### src/rtl/ndm_reset_seq.sv
// ndm_reset_seq: reset sequencer behind the debug module.
//   Takes the DM's ndmreset and a watchdog request, and drives stretched,
//   ordered resets: peripherals and core assert together, and the peripherals
//   are always released before the core. It reports the hart's reset status
//   back to the DM and records the cause of the last reset.
// Ports:
//   clk              in   system clock (DebugModule domain)
//   rst              in   asynchronous active-high reset (power-on)
//   ndmreset         in   non-debug-module reset request (level)
//   wdt_rst_req      in   watchdog reset request (level)
//   rst_cause_clr    in   strobe; clears rst_cause while idle
//   core_rst         out  active-high reset to the hart
//   periph_rst       out  active-high reset to peripherals/bus
//   core_is_in_reset out  high whenever the sequencer is not idle
//   rst_cause        out  00 none, 01 POR, 10 ndmreset, 11 watchdog
module ndm_reset_seq #(
    parameter int unsigned ASSERT_CYCLES  = 16,
    parameter int unsigned RELEASE_CYCLES = 8
) (
    input  logic       clk,
    input  logic       rst,
    input  logic       ndmreset,
    input  logic       wdt_rst_req,
    input  logic       rst_cause_clr,
    output logic       core_rst,
    output logic       periph_rst,
    output logic       core_is_in_reset,
    output logic [1:0] rst_cause
);

    localparam int unsigned MAX_CYCLES = (ASSERT_CYCLES > RELEASE_CYCLES) ? ASSERT_CYCLES : RELEASE_CYCLES;
    localparam int unsigned CW = $clog2(MAX_CYCLES) + 1;
    localparam logic [CW-1:0] ASSERT_LAST  = CW'(ASSERT_CYCLES - 1);
    localparam logic [CW-1:0] RELEASE_LAST = CW'(RELEASE_CYCLES - 1);
    localparam logic [CW-1:0] CNT_MAX      = '1;

    typedef enum logic [1:0] {
        S_IDLE,
        S_ASSERT,
        S_HOLD,
        S_RELEASE
    } state_e;

    state_e      state_q, state_d;
    logic [CW-1:0] cnt_q, cnt_d, cnt_inc;
    logic [1:0]  cause_q, cause_d;
    logic        core_rst_q, core_rst_d;
    logic        periph_rst_q, periph_rst_d;
    logic        req;
    logic [1:0]  req_cause;

    assign req       = ndmreset | wdt_rst_req;
    assign req_cause = wdt_rst_req ? 2'b11 : 2'b10;
    assign cnt_inc   = (cnt_q == CNT_MAX) ? cnt_q : cnt_q + 1'b1;

    always_comb begin
        state_d = state_q;
        cnt_d   = cnt_q;
        cause_d = cause_q;
        unique case (state_q)
            S_IDLE: begin
                if (req) begin
                    state_d = S_ASSERT;
                    cnt_d   = '0;
                    cause_d = req_cause;
                end else if (rst_cause_clr) begin
                    cause_d = 2'b00;
                end
            end
            S_ASSERT: begin
                cnt_d   = cnt_inc;
                state_d = (cnt_q == ASSERT_LAST) ? S_HOLD : S_ASSERT;
            end
            S_HOLD: begin
                if (!req) begin
                    state_d = S_RELEASE;
                    cnt_d   = '0;
                end
            end
            S_RELEASE: begin
                // A fresh request restarts the sequence even on the last release cycle.
                if (req) begin
                    state_d = S_ASSERT;
                    cnt_d   = '0;
                    cause_d = req_cause;
                end else begin
                    cnt_d   = cnt_inc;
                    state_d = (cnt_q == RELEASE_LAST) ? S_IDLE : S_RELEASE;
                end
            end
            default: begin
                state_d = S_ASSERT;
                cnt_d   = '0;
            end
        endcase
        // Outputs are registered from the next state so they cannot glitch.
        core_rst_d   = (state_d != S_IDLE);
        periph_rst_d = (state_d == S_ASSERT) || (state_d == S_HOLD);
    end

    always_ff @(posedge clk or posedge rst) begin
        if (rst) begin
            state_q      <= S_ASSERT;
            cnt_q        <= '0;
            cause_q      <= 2'b01;
            core_rst_q   <= 1'b1;
            periph_rst_q <= 1'b1;
        end else begin
            state_q      <= state_d;
            cnt_q        <= cnt_d;
            cause_q      <= cause_d;
            core_rst_q   <= core_rst_d;
            periph_rst_q <= periph_rst_d;
        end
    end

    assign core_rst         = core_rst_q;
    assign core_is_in_reset = core_rst_q;
    assign periph_rst       = periph_rst_q;
    assign rst_cause        = cause_q;

    periph_inside_core: assert property (@(posedge clk) disable iff (rst) periph_rst |-> core_rst);

endmodule

### config.mk
export PLATFORM = ihp-sg13g2
export DESIGN_NAME = ndm_reset_seq
export DESIGN_NICKNAME = d
export VERILOG_FILES = /design/src/rtl/ndm_reset_seq.sv
export SDC_FILE = /design/constraint.sdc
export NUM_CORES = 1
export LEC_CHECK = 0
export ABC_AREA = 1
export ABC_CLOCK_PERIOD_IN_PS = 900
export BUFFER_PORTS_ARGS = -buffer_cell sg13g2_buf_4
export CELL_PAD_IN_SITES_DETAIL_PLACEMENT = 0
export CELL_PAD_IN_SITES_GLOBAL_PLACEMENT = 1
export CORE_MARGIN = 20
export CORE_UTILIZATION = 25
export CTS_CLUSTER_DIAMETER = 80
export DETAILED_ROUTE_END_ITERATION = 12
export PLACE_DENSITY_LB_ADDON = 0.1
export SYNTH_ARGS = -nofsm -noshare
export SYNTH_HDL_FRONTEND = slang
export SYNTH_SLANG_ARGS = --single-unit
### constraint.sdc
create_clock -name clk -period 0.9 [get_ports clk]
set_input_delay 0 -clock clk [delete_from_list [all_inputs] [get_ports clk]]
set_output_delay 0 -clock clk [all_outputs]
set_load 0.01 [all_outputs]
==> results.txt, run 1 <==
- Origin of the critical flop-to-flop path: cnt_q[0]$_DFFE_PP0P_
- Syn_nets: 79
* Vias per Instance: 5.13
- Based on the critical path, the design can be clocked at up to 1170 MHz.
* Largest stage delay on the critical path: ~0.22 ns
- Total count of hold-check failures in the final report: 0
- Counting I/O delays and the setup requirement, the final critical path takes 0.855 ns.
- Later-pin clock latency in the skew report: roughly 0.17 ns
- Diode insertion count for antenna repair: 0
- The die covers 11000 sq um.
- Average routed wire per standard cell: between 20 and 25 um
- The cell family contributing the most delay on the critical path is simple AND/OR/NAND/NOR gates.
- Clk sink count: 11
* Vias: between 400 and 500
- Post-route ant nets: 0
* Beginning of the critical path: cnt_q[0]$_DFFE_PP0P_
* Area growth, synth to finish: 21.8%
- H-Tree Level Count: 1
- RSZ-0062 raised after global routing: true
- Peak ir drop on the vdd network: ~0.0036 V
- In this run the worst hold path is classified as input port to flop.
* Vertical extent of the die: 105 um
- Setup Crit Path Kind: flop to flop
* Combined area of the multi-input logic cells: 459 sq um
- Port buffering added 9 buffers.
* Maximum number of pins on one net before global-route repair: 8
- Pre-Repair DR Iteration Count: 3
- Capturing instance or port of the critical path: core_is_in_reset$_DFF_PP1_
- Number of buffers and inverters on the critical path: 0
- Crit-path cells: nand2_2 -> nor3_2 -> nand3_1 -> nand2_1 -> nor2b_2
* Distinct cells, synth: 16
* Sort of element at the end of the critical path: flop
* Number of standard cells in the layout, taps in and fillers out: 92
* Worst Skew: between 0.007 and 0.008 ns
- The cell count after synthesis came out at between 70 and 80.
- OpenSTA, run right after detailed placement, puts the worst setup slack at approximately 0.054 ns.
- Wires add up to about 1800 um.
* Register area: 544 sq um
* Stages on worst setup path: 5
* Floorplan core area: 3890 sq um
- Nature of the critical path startpoint: flop
* Synthesized area per cell: 14.1 sq um
- Slew at the pin closest to its max-slew limit: 0.137 ns
* Required time at the worst-slack endpoint: between 0.9 and 1 ns
* Compound-Gate Fraction of Synth Area: 9.88%
- P_leak: 0.164 uW
* FF-to-FF path depth: 5
- Across every metal layer, demand over resource in global routing totals roughly 2.5%.
* Number of nets in the layout: 98
- The flow ran to the end, and the final reports show no timing, DRC or antenna violations.
- By area, the combinational part of the netlist is dominated by simple AND/OR/NAND/NOR gates.
* Metal2 Wirelength: 1090 um
* Number of synthesized register bits: 11
- I/O Pins: 10
- Width of the die: 105 um
- Clock-pin slew was measured on the worst setup and hold paths at 0.07 ns.
* Cell types occupying the most area after synthesis: sg13g2_dfrbpq_1 51%, sg13g2_nand2_1 17%, sg13g2_o21ai_1 8.7%, sg13g2_inv_1 5.2%, sg13g2_nor2_1 2.8%
* Combined area of all synthesized cells: 1050 sq um
- Initial detailed-routing violation count: 44
- Initial core utilization: a little over a quarter
* Half-perimeter wire length after detailed placement: 1400 um
- After synthesis, the largest area contributor takes up 51.5% of total cell area.
- Of the total synthesized cell area, the portion taken by AND, OR, NAND and NOR gates is 31.4%.
- Top fanout value on the critical path: 4
- Sequential element share of the synthesized area: 51.5%
- Ranked by instance count, the synthesized netlist is headed by 24 x sg13g2_nand2_1, 11 x sg13g2_dfrbpq_1, 10 x sg13g2_inv_1, 10 x sg13g2_o21ai_1, 4 x sg13g2_nor2_1.
* Post-route core utilization: 32.8%
- Number of fillers in the final layout: around 280
- The tree is rooted in a sg13g2_buf_2.
* Final Slew Violations: 0
- Total grt overflow: 0
* Routed length on Metal3: 762 um
- Final worst-path cycle share: a little over nine tenths
- Synth warnings: 1
- Critical path arrival: 0.91 ns
- RD Place Congestion: 0.464
- Worst r2r dst: core_is_in_reset$_DFF_PP1_
- The max-fanout violation count was 0.
* Placed cells: 84
* XOR/XNOR Fraction of Synth Area: 1.39%
- Detailed routing placed a total of 0 um of wire on Metal4.
- The worst register-to-register path has a setup slack of 0.04 ns.
- The initialized floorplan defines 16 standard-cell rows.
* Library cell contributing the largest single delay on the critical path: sg13g2_dfrbpq_2
* Number of antenna violations at the first check in global routing: 0
- Mux cell area share after synthesis: 0%
- The first global-routing pass estimated 2780 um of wire.
- Clock buffers created by TritonCTS: 3
- Across the run, the number of max-cap violations was 0.
- The number of global-route vias before repair is 478.
* Post-detailed-route DRC marker count: 0
* Clock Tree Buf Depth: 2
- Setup violations remaining at the end of the flow were counted as 0.
- Prevailing post-synth register cell: sg13g2_dfrbpq_1
- During tapcell insertion the tool placed 0 well taps.
* Cell with the most instances after synthesis: sg13g2_nand2_1
* Top cell type by total area after synthesis: sg13g2_dfrbpq_1
* CTS tree: done
- In this run the tightest slew margin relative to its limit is between 90% and 100%.
- Setup slack closes at 0.0450 ns.
- After routing, the total negative slack on setup checks comes to 0 ns.
* Power density relative to cell area: 1380 nW/um^2
* Fraction of layout cells with a size suffix above 1: 26.1%
==> worst min path at each step <==
stage | from | cells past startpoint | end
global route | ndmreset | 4 | periph_rst$_DFF_PP1_
global placement | wdt_rst_req | 2 | rst_cause[0]$_DFFE_PP1P_
detailed placement | wdt_rst_req | 2 | rst_cause[0]$_DFFE_PP1P_
CTS | ndmreset | 4 | periph_rst$_DFF_PP1_
floorplan | wdt_rst_req | 1 | rst_cause[0]$_DFFE_PP1P_
finish | ndmreset | 4 | periph_rst$_DFF_PP1_
==> flip-flops by register name, summed over array words and instances (netlist names) <==
signal	flops
periph_rst	1
core_is_in_reset	1
rst_cause	2
state_q	2
cnt_q	5
==> cell usage in the layout (no fill, tap or decap) <==
master,n
sg13g2_nand2_1,22
sg13g2_o21ai_1,10
sg13g2_nor3_2,1
sg13g2_nor2b_1,1
sg13g2_buf_2,4
sg13g2_nand3_1,2
sg13g2_nand2_2,3
sg13g2_nor2b_2,1
sg13g2_buf_1,4
sg13g2_dfrbpq_1,8
sg13g2_dlygate4sd3_1,1
sg13g2_buf_4,9
sg13g2_nand2b_2,1
sg13g2_a21o_1,1
sg13g2_inv_1,11
sg13g2_and2_1,3
sg13g2_nor2_1,4
sg13g2_nor2_2,2
sg13g2_xnor2_1,1
sg13g2_dfrbpq_2,3
==> timing repair <==
item | 4_1_cts | 5_1_grt
hold buffers | 1 | 0
endpoints found under the hold margin | 1 | 0
setup buffers | 0 | 3
endpoints found under the setup margin | 0 | 6
resized for setup | 0 | 6
==> area by class of cell <==
type                       instances  share of cell area (%)
clock inverter                     1                   0.427
clock buffer                       3                    2.13
inverter                          10                    4.27
sequential                        11                    42.7
multi-input combinational         52                    36.0
timing repair buffer              15                    14.5
==> through the flow <==
step	power [uW]	hold slack (ns)	area (sq um)
5_1_grt	1880	0.0675	1280
6_report	1760	0.0726	1280
4_1_cts	1740	0.0595	1240
2_1_floorplan	1370	0.0814	1050
3_3_place_gp	1580	0.177	1190
3_5_place_dp	1560	0.178	1190
==> report_power, final <==
part | switching (uW) | total [uW] | internal (uW)
registers | 107 | 1050 | 946
logic | 275 | 537 | 263
clock network | 104 | 174 | 70.1
total | 486 | 1760 | 1280
==> worst reg2reg max path, stage by stage (launching register included) <==
cell and delay (ns):
sg13g2_dfrbpq_2 0.22, sg13g2_nand2_2 0.08, sg13g2_nor3_2 0.16, sg13g2_nand3_1 0.13, sg13g2_nand2_1 0.07, sg13g2_nor2b_2 0.10
==> cell families (layout without fill, tap and decap cells) <==
group                  count (synthesis)  in the layout
flip-flops                            11             11
buffers and inverters                 11             29
AND/OR/NAND/NOR                       40             40
AO/OA/AOI/OAI                         11             11
XOR/XNOR                               1              1
==> routing by layer <==
metal	up-vias	track usage (%)	share of wire, %
Metal4	0	0	0
Metal5	-	0	0
Metal2	199	6.14	59
Metal1	273	-	-
Metal3	0	4.03	41
(Power assumes the default switching activity.)
==> run 2, diff against run 1 <==
--- a/config.mk
+++ b/config.mk
@@ -7,14 +7,15 @@
 export LEC_CHECK = 0
 export ABC_AREA = 1
 export ABC_CLOCK_PERIOD_IN_PS = 900
-export BUFFER_PORTS_ARGS = -buffer_cell sg13g2_buf_4
 export CELL_PAD_IN_SITES_DETAIL_PLACEMENT = 0
 export CELL_PAD_IN_SITES_GLOBAL_PLACEMENT = 1
 export CORE_MARGIN = 20
 export CORE_UTILIZATION = 25
 export CTS_CLUSTER_DIAMETER = 80
 export DETAILED_ROUTE_END_ITERATION = 12
+export DONT_BUFFER_PORTS = 1
 export PLACE_DENSITY_LB_ADDON = 0.1
+export SLEW_MARGIN = 20
 export SYNTH_ARGS = -nofsm -noshare
 export SYNTH_HDL_FRONTEND = slang
 export SYNTH_SLANG_ARGS = --single-unit
==> run 2 against run 1 <==
  * First-iteration DRC count fell by 23%
  * Critical endpoint unchanged
  * Core utilization fell by 2.9 points
  * Cell count fell by 7.6%
  * Sequential share of layout area rose by 4.0 points
  * Die area did not move
  * Count of clock-buffer cells in the layout did not move
  * Total power fell by 4.2%
  * Global-route usage fell by 0.058 points
  * Routed wire length fell by 9.3%
  * Cell area fell by 9.0%
  * Setup slack got worse by 0.0017 ns
  * Critical path depth did not move
==> results.txt, run 2 (same netlist as run 1, synthesis figures left out) <==
- Routed wire length: 1680 um
* Clock buffers created by TritonCTS: 3
- Overall die area: 11000 sq um
- Average routed wire per standard cell: 19.7 um
- Kind of cell with the highest combined delay on the critical path: simple AND/OR/NAND/NOR gates
- Global routing used between 2 and 2.5% of the available tracks across all layers.
* Largest stage delay on the critical path: approximately 0.21 ns
- For the pin with the worst max-slew slack, the measured transition is 0.200 ns.
* Post-route ant nets: 0
* Library cell contributing the largest single delay on the critical path: sg13g2_dfrbpq_2
- Initial detailed-routing violation count: 34
* Post-route core utilization: 29.9%
- The die is around 100 um tall.
- Derived from the worst setup path, the maximum achievable clock frequency is about 1200 MHz.
* Diode insertion count for antenna repair: 0
- Setup violations remaining at the end of the flow were counted as 0.
- Maximum number of pins on one net before global-route repair: 8
- At the end of the flow, the number of nets in the layout was 91.
* Final Slew Violations: 0
- Vias per Instance: 5.59
- The worst register-to-register path begins at cnt_q[1]$_DFFE_PP0P_.
- Setup repair after global routing could not meet its margin everywhere.
- Clk root buf: sg13g2_buf_2
- Half-perimeter wire length after detailed placement: around 1300 um
* Required time at the worst-slack endpoint: roughly 0.95 ns
- The congestion estimate from routability-driven global placement came to 0.453.
- After clock tree synthesis, the clock-pin slew on the worst setup and hold paths is 0.06 ns.
- The number of global-route vias before repair is 472.
- Pins over their fanout limit: 0
- Register area: 543 sq um
- The final count of hold timing violations is 0.
- Combined area of the multi-input logic cells: 452 sq um
- The worst hold path begins at rst_cause_clr.
- The first global-routing pass estimated 2700 um of wire.
- Width of the die: 105 um
- Total grt overflow: 0
- Once layout is done, the placed cells without fillers occupy about 1200 sq um.
* Final period demand of the worst path: around 0.86 ns
- Count of input and output buffers: 0
- In this run the deepest clock path goes through 2 buffers.
- Number of buffers and inverters on the critical path: 0
- Critical path arrival: 0.90 ns
- TritonCTS built the clock tree.
- Total number of tap cells: 0
- Overall power consumption after layout is estimated at 1690 uW.
- Placed cells: 75
- Tightest slew margin relative to the limit: ~92%
- Run status: finished clean
* Floorplan core area: a little under 4000 sq um
- Max-cap violations in this run came to 0.
- In this run the cell area measured after placement is 1060 sq um.
- Once the floorplan was initialized, standard cells occupied 26.9% of the core.
* Clk sink count: 11
* Number of placement rows: 16
- Later-pin clock latency in the skew report: 0.16 ns
- Setup Crit Path Kind: flop to flop
- Between clock sinks in the finished design, the worst skew comes to 0.00118 ns.
* Post-detailed-route DRC marker count: 0
- The filler cells instantiated in the layout total 271.
* Vias: 475
- The number of antenna violations at the first check in global routing came to 0.
* H-Tree Level Count: 1
- Number of standard cells in the layout, taps in and fillers out: 85
* Nature of the critical path startpoint: flop
- Along the worst path, the maximum fanout reaches 3.
- The first TritonRoute pass finished after 4 iterations.
- Area growth, synth to finish: 10.9%
- Post-route worst hold slack: 0.0695 ns
* Peak ir drop on the vdd network: roughly 0.0056 V
* I/O Pins: 10
* Most used cells in the layout excluding fill and tap cells: 24 x sg13g2_nand2_1, 11 x sg13g2_inv_1, 10 x sg13g2_o21ai_1
- Crit-path cells: nand2_2 -> nor3_2 -> nand3_1 -> nand2_1 -> nor2b_2
- The library cell used most frequently in the layout, excluding fill and tap cells, is sg13g2_nand2_1.
- In this run the power density over the cells is 1460 nW/um^2.
* Fraction of layout cells with a size suffix above 1: 15.3%
- Sort of element at the end of the critical path: flop
- The worst path uses 95.2% of the clock period.
- Number of flip-flops in the largest register: 5
* Beginning of the critical path: cnt_q[1]$_DFFE_PP0P_
* Worst hold path class: input port to flop
- P_leak: ~0.17 uW
- More flip-flops sit in one register than any other, and that register is cnt_q.
[run 2: cell types whose count changed in the layout (fill, tap and decap cells not counted)]
| cell | previous run | this run |
|---|---|---|
| sg13g2_buf_2 | 4 | 5 |
| sg13g2_nand2_1 | 22 | 24 |
| sg13g2_dfrbpq_1 | 8 | 9 |
| sg13g2_dfrbpq_2 | 3 | 2 |
| sg13g2_nand2_2 | 3 | 1 |
| sg13g2_dlygate4sd3_1 | 1 | 2 |
| sg13g2_buf_4 | 9 | 0 |
[run 2: metrics by stage]
| step | worst slack, ns | setup TNS (ns) |
|---|---|---|
| floorplan | 0.148 | 0 |
| global route | -0.0327 | -0.0622 |
| global placement | 0.0284 | 0 |
| finish | 0.0433 | 0 |
| CTS | 0.0346 | 0 |
| detailed placement | 0.0669 | 0 |
[run 2: area by class of cell]
| class | instances | area share, % |
|---|---|---|
| clock buffer | 3 | 2.34 |
| sequential | 11 | 46.7 |
| multi-input combinational | 52 | 38.9 |
| inverter | 10 | 4.69 |
| timing repair buffer | 8 | 6.87 |
| clock inverter | 1 | 0.469 |
[run 2: layer usage]
metal / up-vias / part of all wire, % / track usage, % / wire length, um
Metal5: - / 0 / 0 / 0
Metal4: 0 / 1.3 / 0 / 21
Metal3: 2 / 46 / 4.00 / 764
Metal2: 215 / 53 / 5.91 / 892
Metal1: 258 / - / - / -
[run 2: timing repair]
action	4_1_cts	5_1_grt
hold endpoints to repair	2	0
setup endpoints to repair	0	5
hold buffers	2	0
gates resized for setup	0	4
setup buffers	0	4
[run 2: worst min-delay path: stages]
cell and delay, ns:
sg13g2_nand2_1 0.03, sg13g2_a21o_1 0.12, sg13g2_o21ai_1 0.06
[run 2: worst paths after layout]
check                                                  end  slack (ns)  depth (start not counted)
max in group asynchronous         rst_cause[0]$_DFFE_PP1P_        0.60                          2
min in group asynchronous             state_q[0]$_DFF_PP1_        0.13                          1
worst min-delay path              rst_cause[0]$_DFFE_PP1P_        0.07                          3
worst max register to register  core_is_in_reset$_DFF_PP1_        0.04                          5
worst max-delay path            core_is_in_reset$_DFF_PP1_        0.04                          5
worst min register to register    rst_cause[0]$_DFFE_PP1P_        0.30                          2
[run 2: power breakdown]
group	internal (uW)	total [uW]	switching [uW]
Sequential	943	1050	111
Clock	70.0	172	102
Combinational	203	464	262
Total	1220	1690	475
==> run 3, diff against run 2 <==
--- a/config.mk
+++ b/config.mk
@@ -14,6 +14,7 @@
 export CTS_CLUSTER_DIAMETER = 80
 export DETAILED_ROUTE_END_ITERATION = 12
 export DONT_BUFFER_PORTS = 1
+export HOLD_SLACK_MARGIN = 0.1
 export PLACE_DENSITY_LB_ADDON = 0.1
 export SLEW_MARGIN = 20
 export SYNTH_ARGS = -nofsm -noshare
==> run 3 against run 2 <==
  * Sequential share of layout area down 1.1 points
  * Die area did not move
  * Cell count grew 3.5%
  * Cell area is 2.5% higher
  * Count of clock-buffer cells in the layout unchanged
  * First-iteration DRC count up 18%
  * Critical path depth unchanged
  * Worst hold slack improved by 0.066 ns
  * Combinational power rose by 0.9%
  * Fmax is 0.22% lower
  * Core utilization increased by 0.75 points
  * Critical path type unchanged
  * Largest cell class unchanged
==> results.txt, run 3 (same netlist as run 1, synthesis figures left out) <==
- The count of buffers added on input and output ports is 0.
- Part of the total power dissipated in combinational logic: 27.6%
* Reg-to-reg slack, setup: 0.04 ns
- All-layer global routing usage: 2.45%
* Clk sink count: 11
- The clock arrives with 0.000613 ns of skew.
- In this run switching power makes up ~28% of total power.
- Entering global routing, the biggest net connects 8 pins.
- Total count of hold-check failures in the final report: 0
- Beginning of the critical path: cnt_q[1]$_DFFE_PP0P_
- CTS tree: done
- After detailed routing, the average wire length per cell comes to around 20 um.
- Clock transition at the registers of the reported paths: 0.07 ns
- Max-cap violations in this run came to 0.
- Final Slew Violations: 0
- Run status: finished clean
- In this run the count of I/O pins placed on the die edge is 10.
- Critical path arrival: 0.91 ns
- Post-detailed-route DRC marker count: 0
* Vias in the first global route: roughly 480
- Width of the die: 105 um
* Top layer reached by signal wires: Metal4
- Pins over their fanout limit: 0
* Routed wire length: 1800 um
* Total grt overflow: 0
- More flip-flops sit in one register than any other, and that register is cnt_q.
- Number of standard cells in the layout, taps in and fillers out: between 80 and 90
- Nature of the critical path startpoint: flop
- Peak ir drop on the vdd network: around 0.0055 V
- Top fanout value on the critical path: 3
- Slew at the pin closest to its max-slew limit: 0.208 ns
* Number of nets in the layout: 94
- Most common cell after layout, fill and taps aside: sg13g2_nand2_1
- The congestion estimate from routability-driven global placement came to 0.453.
- Overall die area: 11000 sq um
* Vertical extent of the die: 105 um
- At the end of the flow the core is filled with cells to between 30% and 40%.
- After floorplanning, the core was divided into 16 placement rows.
- Vias: 496
- Area growth, synth to finish: 13.7%
* Number of flip-flops in the largest register: 5
- Worst hold path class: input port to async pin
- The cell sitting at the root of the clock tree is a sg13g2_buf_2.
* Floorplan core area: between 3000 and 4000 sq um
- Static timing analysis puts the maximum clock frequency at ~1200 MHz.
- Counting along the longest clock path gives a buffer depth of 2.
- Pre-Repair DR Iteration Count: 3
- Diode insertion count for antenna repair: 0
- Setup Crit Path Kind: flop to flop
- In this run the remaining antenna-violating nets after routing total 0.
- For this design the total switching power over the nets is 483 uW.
- Cell internal power was estimated by the tool at 1210 uW.
- Power spread over the standard cell area amounts to 1430 nW/um^2.
* H-Tree Level Count: 1
- The library cells used most frequently in the layout, excluding fill and tap cells, are 24 x sg13g2_nand2_1, 11 x sg13g2_inv_1, 10 x sg13g2_o21ai_1.
- Later-pin clock latency in the skew report: 0.16 ns
* Placed cells: 75
* Initial core utilization: 26.9%
* Part of the total power dissipated in sequential elements: between 60 and 70%
- In this run the static leakage power is 0.173 uW.
- Summed over all nets, wire length on Metal3 after detailed routing comes to about 760 um.
- FF-to-FF path depth: 5
- The worst setup path is captured at a flop.
* Required time at the worst-slack endpoint: approximately 0.95 ns
- In this run the critical register-to-register path is launched from cnt_q[1]$_DFFE_PP0P_.
* Clock power frac: a little over a tenth
- Setup violation total in the final timing report: 0
* Half-perimeter wire length after detailed placement: 1310 um
- Cells with a size suffix above 1 make up between 10 and 15% of the layout.
- For this block, wires on Metal2 add up to 1010 um.
- The detailed router finished its first iteration with 40 violations.
- The worst register-to-register path ends at core_is_in_reset$_DFF_PP1_.
- Number of fillers in the final layout: 267
- The number of antenna violations at the first check in global routing is 0.
- Tightest slew margin relative to the limit: 91.7%
* Final period demand of the worst path: 0.859 ns
* Clock buffers created by TritonCTS: 3
- Dividing the detail-routed via count by the number of cells gives roughly 5.6.
- Final worst-path cycle share: 95.4%
* First-pass GRT wire length: 2750 um
- Setup repair after global routing could not meet its margin everywhere.
- Detailed-routed wire length on Metal4: 34 um
- Total number of tap cells: 0
==> run 3: layer usage <==
| metal | global-route usage, % | up-vias |
|---|---|---|
| Metal2 | 6.14 | 224 |
| Metal1 | - | 264 |
| Metal3 | 3.97 | 8 |
| Metal5 | 0 | - |
| Metal4 | 0 | 0 |
==> run 3: critical path, cell delays in order, from the launching register on <==
cell	delay, ns
sg13g2_dfrbpq_2	0.21
sg13g2_nand2_2	0.08
sg13g2_nor3_2	0.14
sg13g2_nand3_1	0.13
sg13g2_nand2_1	0.07
sg13g2_nor2b_2	0.10
==> run 3: power by group through the flow <==
stage	combinational [uW]	sequential (uW)	clock, uW
floorplan	343	1030	0
global placement	426	1070	0
detailed placement	415	1060	0
CTS	425	1050	185
global route	526	1080	195
finish	468	1050	176
==> run 3: worst max-delay path by stage <==
stage                                 endpoint  slack [ns]
CTS                 core_is_in_reset$_DFF_PP1_        0.03
floorplan           core_is_in_reset$_DFF_PP1_        0.15
global route        core_is_in_reset$_DFF_PP1_       -0.03
global placement    core_is_in_reset$_DFF_PP1_        0.03
detailed placement  core_is_in_reset$_DFF_PP1_        0.07
finish              core_is_in_reset$_DFF_PP1_        0.04
==> run 3: through the flow <==
stage / setup WS, ns / hold WS (ns) / cell area [sq um] / setup TNS, ns / power, uW
CTS: 0.0346 / 0.129 / 1140 / 0 / 1660
global placement: 0.0284 / 0.0877 / 1060 / 0 / 1500
global route: -0.0327 / 0.129 / 1190 / -0.0856 / 1800
floorplan: 0.148 / 0.0814 / 1050 / 0 / 1370
detailed placement: 0.0669 / 0.0887 / 1060 / 0 / 1480
finish: 0.0414 / 0.136 / 1190 / 0 / 1700
==> run 3: final cells by class <==
cell class,count,area (sq um),area share [%]
clock buffer,3,27.2,2.29
clock inverter,1,5.44,0.457
inverter,10,54.4,4.57
multi-input combinational,52,452,38.0
sequential,11,543,45.6
timing repair buffer,11,109,9.15
==> run 3: repair_timing <==
item / in CTS / in global routing
endpoints found under the hold margin: 4 / 0
resized for setup: 0 / 3
endpoints found under the setup margin: 0 / 6
hold buffers: 3 / 0
setup buffers: 0 / 7
